## src/rtl/mux_rr_rtl.sv

```systemverilog
// N-input registered multiplexer with valid/ready handshakes, round-robin or forced arbitration,
// and a single-entry output register that reloads on the same cycle it drains for full throughput.
module mux_rr_rtl #(
    parameter int nbits = 8,
    parameter int ninputs = 4,
    localparam int sbits = $clog2(ninputs)
) (
    input  logic                     clk,
    input  logic                     rst,
    input  logic [ninputs-1:0]       in_val,
    output logic [ninputs-1:0]       in_rdy,
    input  logic [ninputs*nbits-1:0] in_msg,
    input  logic                     force_en,
    input  logic [sbits-1:0]         force_sel,
    output logic                     out_val,
    input  logic                     out_rdy,
    output logic [nbits-1:0]         out_msg,
    output logic [sbits-1:0]         out_sel
);

    logic               full;
    logic [nbits-1:0]   msg_reg;
    logic [sbits-1:0]   sel_reg;
    logic [sbits-1:0]   ptr;

    logic [ninputs-1:0] grant;
    logic [sbits-1:0]   grant_idx;
    logic [nbits-1:0]   grant_msg;
    logic               found;
    logic [sbits:0]     idx;
    logic               can_enq;
    logic               xfer;

    assign out_val = full;
    assign out_msg = msg_reg;
    assign out_sel = sel_reg;

    assign can_enq = !full || out_rdy;
    assign in_rdy  = grant & {ninputs{can_enq && !rst}};
    assign xfer    = |in_rdy;

    // Round-robin scans channels starting at ptr; idx wraps by subtraction so non-power-of-2 counts work.
    always_comb begin
        grant     = '0;
        grant_idx = '0;
        grant_msg = '0;
        found     = 1'b0;
        idx       = '0;
        if (force_en) begin
            for (int unsigned i = 0; i < ninputs; i++) begin
                if (force_sel == sbits'(i) && in_val[i]) begin
                    grant[i]  = 1'b1;
                    grant_idx = sbits'(i);
                    grant_msg = in_msg[i*nbits +: nbits];
                end
            end
        end else begin
            for (int unsigned j = 0; j < ninputs; j++) begin
                idx = {1'b0, ptr} + (sbits+1)'(j);
                if (idx >= (sbits+1)'(ninputs))
                    idx = idx - (sbits+1)'(ninputs);
                for (int unsigned i = 0; i < ninputs; i++) begin
                    if (!found && idx == (sbits+1)'(i) && in_val[i]) begin
                        grant[i]  = 1'b1;
                        grant_idx = sbits'(i);
                        grant_msg = in_msg[i*nbits +: nbits];
                        found     = 1'b1;
                    end
                end
            end
        end
    end

    always_ff @(posedge clk) begin
        if (rst) begin
            full    <= 1'b0;
            msg_reg <= '0;
            sel_reg <= '0;
            ptr     <= '0;
        end else begin
            if (xfer) begin
                full    <= 1'b1;
                msg_reg <= grant_msg;
                sel_reg <= grant_idx;
                if (!force_en)
                    ptr <= (grant_idx == sbits'(ninputs - 1)) ? '0 : grant_idx + 1'b1;
            end else if (full && out_rdy) begin
                full <= 1'b0;
            end
        end
    end

endmodule

```

## config.mk

```make
export PLATFORM = ihp-sg13g2
export DESIGN_NAME = mux_rr_rtl
export DESIGN_NICKNAME = d
export VERILOG_FILES = /design/src/rtl/mux_rr_rtl.sv
export SDC_FILE = /design/constraint.sdc
export NUM_CORES = 1
export LEC_CHECK = 0
export ABC_AREA = 1
export BUFFER_PORTS_ARGS = -buffer_cell sg13g2_buf_2
export CORE_MARGIN = 22
export CORE_UTILIZATION = 53
export CTS_BUF_LIST = sg13g2_buf_8
export CTS_CLUSTER_DIAMETER = 50
export DETAILED_ROUTE_END_ITERATION = 16
export PLACE_DENSITY = 0.84
export SLEW_MARGIN = 5
export SYNTH_ARGS = -nofsm -noshare
export SYNTH_HDL_FRONTEND = slang
export SYNTH_SLANG_ARGS = --single-unit
```

## constraint.sdc

```tcl
create_clock -name clk -period 2.05 [get_ports clk]
set_input_delay 0.3075 -clock clk [delete_from_list [all_inputs] [get_ports clk]]
set_output_delay 0.3075 -clock clk [all_outputs]
set_load 0.03 [all_outputs]
```

# == Word level (Yosys, flattened, before mapping) ==
# Cells that the tools add are included.
# classes
muxes,101
n_reduce_logical,63
n_eq_ne,16
bitwise,2
magnitude_cmp,4
n_addsub,8
# op_table
operator,count
$mux W8,21
$mux W1,53
$logic_and A1 B1 Y1,37
$mux W2,18
$eq A3 B2 Y1 const B,8
$mux W3,8
$logic_not A1 Y1,17
$eq A3 B1 Y1 const B,4
$logic_not A3 Y1,4
$ge A3 B3 Y1 const B,3
$sub A3 B3 Y3 const B,3
$add A2 B2 Y3 const B,2
$eq A2 B2 Y1 const B,3
$and A4 B4 Y4,1
$mux W4,1
$reduce_or A4 Y1,1
$add A2 B1 Y3 const B,1
$ge A2 B3 Y1 const B,1
$sub A2 B3 Y3 const B,1
$add A2 B1 Y2 const B,1
$eq A2 B1 Y1 const B,1
$logic_not A2 Y1,1
$reduce_and A2 Y1,1
$reduce_bool A2 Y1,1
2 further kinds,2
# word_totals
output_inout_bits,15
register_bits,13

# == Longest topological paths before layout ==
# Gate-level depths: netlist of run 1.
# depth
depth_word,85
depth_mapped,15

# == Least setup slack after synthesis of run 1 ==
# OpenSTA, ideal clock, no wires.
# synth_timing
kind,input to output
start,input port in_val[3]
end,output port in_rdy[3]
slack_ns,0.385
stages,11
path_buffers,0
arrival_ns,1.358
cell_sequence,nand3_1 nand2_2 nor2_2 nand4_1 nor3_2 nand3_1 nand2b_2 a21oi_2 nand2_2 nand2_2 nor2b_1
# synth_via
elab_chain_cells,64
elab_cells_between_ends,69
# synth_lines
element,line,source
"start, declared",10,"input logic [ninputs-1:0] in_val,"
$logic_and A1 B1 Y1,63,if (!found && idx == (sbits+1)'(i) && in_val[i]) begin
$mux W1,63,
$mux W1,49,if (force_en) begin
$logic_not A1 Y1,63,
$logic_and A1 B1 Y1 (2 in a row),63,
$mux W1,63,
$mux W1,49,
$logic_not A1 Y1,63,
[... 45 more ...],n/a,
$logic_and A1 B1 Y1 (2 in a row),63,
$mux W1,63,
$mux W1,49,
$logic_not A1 Y1,63,
$logic_and A1 B1 Y1 (2 in a row),63,
$mux W1,63,
$mux W4 (*),49,
$and A4 B4 Y4 (*),39,assign in_rdy = grant & {ninputs{can_enq && !rst}};
"end, declared",11,"output logic [ninputs-1:0] in_rdy,"
# Mark *: on every way between the ends. The rest lies on a longest branch, timed or not. The select of a mux whose other input is x is not followed.

# == Final worst setup path of run 1 ==
# layout_timing
start,register ptr[0]
end,output port in_rdy[3]
# layout_via
elab_chain_cells,83
elab_cells_between_ends,117
# layout_lines
element,line,source
"start, declared",24,logic [sbits-1:0] ptr;
"start signal, assigned",86,ptr <= (grant_idx == sbits'(ninputs - 1)) ? '0 : grant_idx + 1'b1;
$sub A2 B3 Y3 / $ge A2 B3 Y1 (equally long branches),"61, 60",
$mux W3,60,if (idx >= (sbits+1)'(ninputs))
$mux W3,49,
$logic_not A3 Y1,63,
$logic_and A1 B1 Y1,63,
$mux W1,63,
$mux W1,49,
$logic_not A1 Y1,63,
[... 65 more ...],n/a,
$logic_and A1 B1 Y1 (2 in a row),63,
$mux W1,63,
$mux W1,49,
$logic_not A1 Y1,63,
$logic_and A1 B1 Y1 (2 in a row),63,
$mux W1 (*),63,
$mux W4 (*),49,
$and A4 B4 Y4 (*),39,
# Marks and branches as above.

==> flow_summary.yaml, run 1 <==
grt:
  use_metal4: 0
  grt_busiest_layer: "Metal2"
  use_metal2: 0.1865
  grtUsagemetal3: 0.1238
  overflow: 0
  grt_pass1_wl_mm: 10.63
  grt_util_all_layers: 0.07561
  grt_start_max_net_pins: 9
  first_global_vias: 1785
  antenna_found_initial: 0
clock_tree:
  cts_buffers: 3
  clk_pin_slew_ns: 0.03
  htree_levels: 1
  cts_tree: "done"
  cts.sink_count: 13
  cts_hold_buffers: 0
  clock_latency_ns: 0.13
  clockBufferDepth: 2
  cts_root_buffer: "buf_8"
power:
  share_seq_of_total_power: 0.447
  p_per_area_nw_per_um2: 296.3
  p_switching_mw: 0.2927
  p_leak_nw: 83.22
  power_mw: 0.9312
  power_frac_clock: 0.178
  ir_worst_vdd_mv: 3.125
  power.internal_mw: 0.6384
  combPwrFrac: 0.376
  p_sw_frac: 0.3143
finish:
  antenna_cells: 0
  multiInputGateArea_um2: 1611
  final_cells: 300
  drive_above_1_share: 0.2733
  seq_area_um2: 640.5
  layout.nets: 343
  area_growth_pct: 29.54
  nFillCells: 254
route:
  avgViaCountPerCell: 5.620
  num_vias: 1686
  postRouteAntennaNets: 0
  first_pass_iters: 4
  drtIter0Drc: 103
  drc_errors: 0
  routed_wl_mm: 6.530
  wl_per_cell_um: 21.77
logic_synthesis:
  ys_seq_elements: 13
  yosys-top-cells-count: "nand2_1, a21oi_1, nand3_1"
  synth_top_area_frac: 0.2626
  ys_types: 25
  synth_most_common_cell: "nand2_1"
  ys.flop_type: "dfrbpq_1"
  synthesis.area_um2: 2426
  synth_area_leaders: "dfrbpq_1, nand2_1, a21oi_1"
  syn_avg_cell_area_um2: 11.08
  synth_cells: 219
  synth-seq-area-share: 0.2626
  yosys.area.top_type: "dfrbpq_1"
  yosysWarnings: 1
critical_path:
  timing.rr.end: "out_msg[3]$_SDFFE_PP0P_"
  cp_data_required_time_ns: 1.74
  worst_setup_path_start_kind: "register"
  reg2reg_depth: 16
  cp-end-kind: "primary output"
  cp_max_fo: 7
  rr_startpoint: "ptr[0]$_SDFFE_PP0P_"
  path_class: "reg2out"
  worstPathArrival_ns: 1.59
  regToRegSetupSlack_ns: 0.23
floorplan:
  die_w_um: 111.7
  taps: 0
  start_util: 0.5618
  io_pins: 57
  fp.dieArea_um2: 12470
  coreArea_um2: 4318
  rows: 17
  die_y_um: 111.7
timing:
  skew_ns: 0.0009068
  clock.fmax_mhz: 527.0
  post-route-min-period_ns: 1.897
  slew_viol_final: 0
  period_share: 0.9255
  relSlewSlack: 0.8968
  finalSetupViolations: 0
  drv_fanout: 0
  hold_viol_final: 0
  worstMarginPinSlew_ns: 0.2588
run_status:
  status: "complete, no violations"
place:
  gp_congestion: 0.5800
  dp.cells: 294
  portBuffers: 56
  dp_hpwl_mm: 5.523
worst_hold_path:
  hold_start: "out_sel[1]$_SDFFE_PP0P_"
  worstHoldEndpoint: "out_sel[1]$_SDFFE_PP0P_"
  min_path_cells: 2
  hp-class: "reg2reg"
job:
  maxCapViolations: 0
[kinds of logic after synthesis]
logic type	after synthesis	share of synthesized area
simple gates	131	0.4653
compound gates	50	0.1989
buf+inv	24	0.07031
flops	13	0.2626
other cells	1	0.002992
[layout by cell type, fill, tap and decap left out, drive strengths merged]
master   n
o21ai   14
nand3   20
inv     21
a221oi   1
nor2    19
buf     72
nand2b   3
nand2   60
and2     2
dfrbpq  13
nand4    9
nor3     6
a22oi    7
tiehi   13
nor2b   12
a21oi   28
[power by group through the flow]
stage,combinational [mW],sequential [mW],clock [mW]
floorplan,0.201,0.447,0
global placement,0.340,0.417,0
detailed placement,0.345,0.418,0
CTS,0.346,0.415,0.170
global route,0.388,0.419,0.177
finish,0.350,0.416,0.165
[through the flow]
step	setup WS (ns)	hold slack, ns	cell area [um2]	utilization	TNS, ns
floorplan	0.3848	0.3602	2513	-	0
global placement	0.2271	0.2987	3048	0.7059	0
detailed placement	0.1525	0.2945	3048	0.7059	0
CTS	0.09511	0.3036	3124	0.7235	0
global route	-0.003957	0.3150	3143	0.7277	-0.003957
finish	0.1526	0.2989	3143	0.7277	0
[area by class of cell]
class                   count  share of cell area
inverters                  20             0.03753
clock inverters             1            0.001732
repair buffers             69              0.1917
clock buffers               3             0.02252
multi-input cells         181              0.5127
tie cells                  13             0.03002
flip-flops and latches     13              0.2038
[flip-flops by register name (all words and copies together) (netlist names)]
register  cells
out_msg       8
out_sel       2
out_val       1
ptr           2
[routing by layer]
layer   routed length, um  up-vias  share of wire
Metal1                  -      902              -
Metal2               3215      731           0.49
Metal3               3054       53           0.47
Metal4                260        0          0.040
Metal5                  0        -              0
[worst max-delay path: stages (launching register included)]
cell and delay (ns):
dfrbpq_2 0.24, nor2_2 0.07, nand2_2 0.04, nand2_2 0.05
nor2_2 0.07, nand4_1 0.17, nor3_2 0.15, buf_1 0.11
nand3_1 0.09, nand2b_2 0.06, a21oi_2 0.08, nand2_2 0.05
nand2_2 0.07, nor2b_1 0.08, buf_2 0.13
[timing repair]
| action | CTS | global route |
|---|---|---|
| endpoints found under the hold margin | 0 | 0 |
| gates resized for setup | 0 | 2 |
| setup buffers | 0 | 2 |
| endpoints found under the setup margin | 0 | 7 |
[worst max path at each step]
stage,start,endpoint
3_5_place_dp,in_val[3],out_msg[3]$_SDFFE_PP0P_
4_1_cts,ptr[0]$_SDFFE_PP0P_,in_rdy[3]
3_3_place_gp,in_val[0],out_msg[6]$_SDFFE_PP0P_
6_report,ptr[0]$_SDFFE_PP0P_,in_rdy[3]
2_1_floorplan,in_val[3],in_rdy[3]
5_1_grt,ptr[0]$_SDFFE_PP0P_,in_rdy[3]
(Power assumes the default switching activity.)
==> inputs of run 2 (changes only) <==
CELL_PAD_IN_SITES_DETAIL_PLACEMENT = 1   (was unset)
CELL_PAD_IN_SITES_GLOBAL_PLACEMENT = 2   (was unset)
CORE_UTILIZATION = 29   (was 53)
PLACE_DENSITY = unset   (was 0.84)
PLACE_DENSITY_LB_ADDON = 0.1   (was unset)
==> flow_summary.yaml, run 2 (same netlist as run 1, synthesis figures left out) <==
grt:
  grt_start_max_net_pins: 9
  overflow: 0
  grt_util_all_layers: 0.06023
  first_global_vias: 1836
  antenna_found_initial: 0
  grt_pass1_wl_mm: 12.19
floorplan:
  die_y_um: 135.5
  fp.dieArea_um2: 18350
  die_w_um: 135.5
  taps: 0
  rows: 24
  io_pins: 57
  start_util: 0.2932
  coreArea_um2: 8274
route:
  drtIter0Drc: 74
  drc_errors: 0
  postRouteAntennaNets: 0
  avgViaCountPerCell: 5.492
  wl_metal2_mm: 4.581
  wl_metal3_mm: 3.168
  first_pass_iters: 4
  wl_per_cell_um: 25.88
  wl_metal4_um: 92
  num_vias: 1664
  routed_wl_mm: 7.842
finish:
  nFillCells: 684
  seq_area_um2: 640.5
  final_cell_mix: "buf_2, nand2_1, a21oi_1, nand3_1, inv_1"
  area_growth_pct: 30.67
  multiInputGateArea_um2: 1611
  largest_register_ffs: 8
  layout_commonest_cell: "buf_2"
  layout.nets: 346
  drive_above_1_share: 0.2805
  final_cells: 303
  antenna_cells: 0
clock_tree:
  clk_pin_slew_ns: 0.03
  cts_buffers: 3
  htree_levels: 1
  clockBufferDepth: 2
  cts_root_buffer: "buf_8"
  clock_latency_ns: 0.13
  cts_hold_buffers: 0
  cts_tree: "done"
  cts.sink_count: 13
critical_path:
  slowest_delay_ns: 0.24
  worstPathArrival_ns: 1.59
  cp_cell_sequence: "nor2_2, nand2_2, nand2_2, nor2_2, nand4_1, buf_2, nor3_2, buf_2, nand3_1, nand2b_2, a21oi_2, nand2_2, nand2_2, nor2b_1, buf_2"
  cp_max_fo: 7
  path_class: "reg2out"
  critPathBufInv: 3
  cp_data_required_time_ns: 1.74
  cp-end-kind: "primary output"
  crit_top_cell: "nand2_2"
  slowest_stage: "dfrbpq_2"
  cp_top_family: "simple AND/OR/NAND/NOR gates"
  worst_setup_path_start_kind: "register"
power:
  p_per_area_nw_per_um2: 302.1
  p_leak_nw: 297.4
  ir_worst_vdd_mv: 4.856
timing:
  period_share: 0.9255
  post-route-min-period_ns: 1.897
  tns_ns: 0
  worstMarginPinSlew_ns: 0.2830
  finalSetupViolations: 0
  hold_viol_final: 0
  drv_fanout: 0
  skew_ns: 0.0002667
  slew_viol_final: 0
  rsz0062_at_grt: "no"
  clock.fmax_mhz: 527.1
  relSlewSlack: 0.8871
job:
  maxCapViolations: 0
place:
  portBuffers: 56
  dp_hpwl_mm: 6.473
  dp.cells: 295
  gp_congestion: 0.5107
run_status:
  status: "complete, no violations"
worst_hold_path:
  hp-class: "reg2reg"
## run 2: cell type report
type                            instances  share of cell area
Inverter                               20             0.03721
Multi-Input combinational cell        181              0.5083
Clock buffer                            3             0.02232
Clock inverter                          1            0.001717
Timing Repair Buffer                   72              0.1986
Sequential cell                        13              0.2021
Tie cell                               13             0.02977
## run 2: metal layers
layer   up-vias  track usage  share of wire
Metal1      911            -              -
Metal2      736       0.1640           0.58
Metal3       17      0.08709           0.40
Metal4        0            0          0.012
Metal5        -            0              0
## run 2: worst min-delay path, cell delays in order (launching register included)
cell and delay, ns:
dfrbpq_1 0.17, nand2_1 0.04, a21oi_1 0.05
## run 2: metrics by stage
| step | power, mW | util | hold slack (ns) | cell area, um2 | worst slack, ns |
|---|---|---|---|---|---|
| finish | 0.9575 | 0.3831 | 0.2983 | 3170 | 0.1527 |
| global route | 1.020 | 0.3831 | 0.3193 | 3170 | 0.002875 |
| CTS | 0.9588 | 0.3787 | 0.2993 | 3133 | 0.04462 |
| detailed placement | 0.7818 | 0.3695 | 0.2887 | 3057 | 0.1330 |
| global placement | 0.7799 | 0.3695 | 0.2888 | 3057 | 0.1858 |
| floorplan | 0.6472 | - | 0.3602 | 2513 | 0.3848 |
## run 2: power breakdown
part / total [mW] / internal [mW] / switching (mW)
Combinational: 0.370 / 0.138 / 0.232
Clock: 0.172 / 0.109 / 0.0621
Sequential: 0.416 / 0.398 / 0.0183
## run 2: worst paths after layout
check	startpoint	to	slack, ns	depth (start not counted)
max	ptr[0]$_SDFFE_PP0P_	in_rdy[3]	0.15	15
min	out_sel[1]$_SDFFE_PP0P_	out_sel[1]$_SDFFE_PP0P_	0.30	2
max reg2reg	ptr[0]$_SDFFE_PP0P_	out_msg[3]$_SDFFE_PP0P_	0.20	14
min reg2reg	out_sel[1]$_SDFFE_PP0P_	out_sel[1]$_SDFFE_PP0P_	0.30	2
## run 2: what timing repair did
action	4_1_cts	5_1_grt
resized for setup	0	2
setup buffers	0	4
endpoints found under the setup margin	0	11
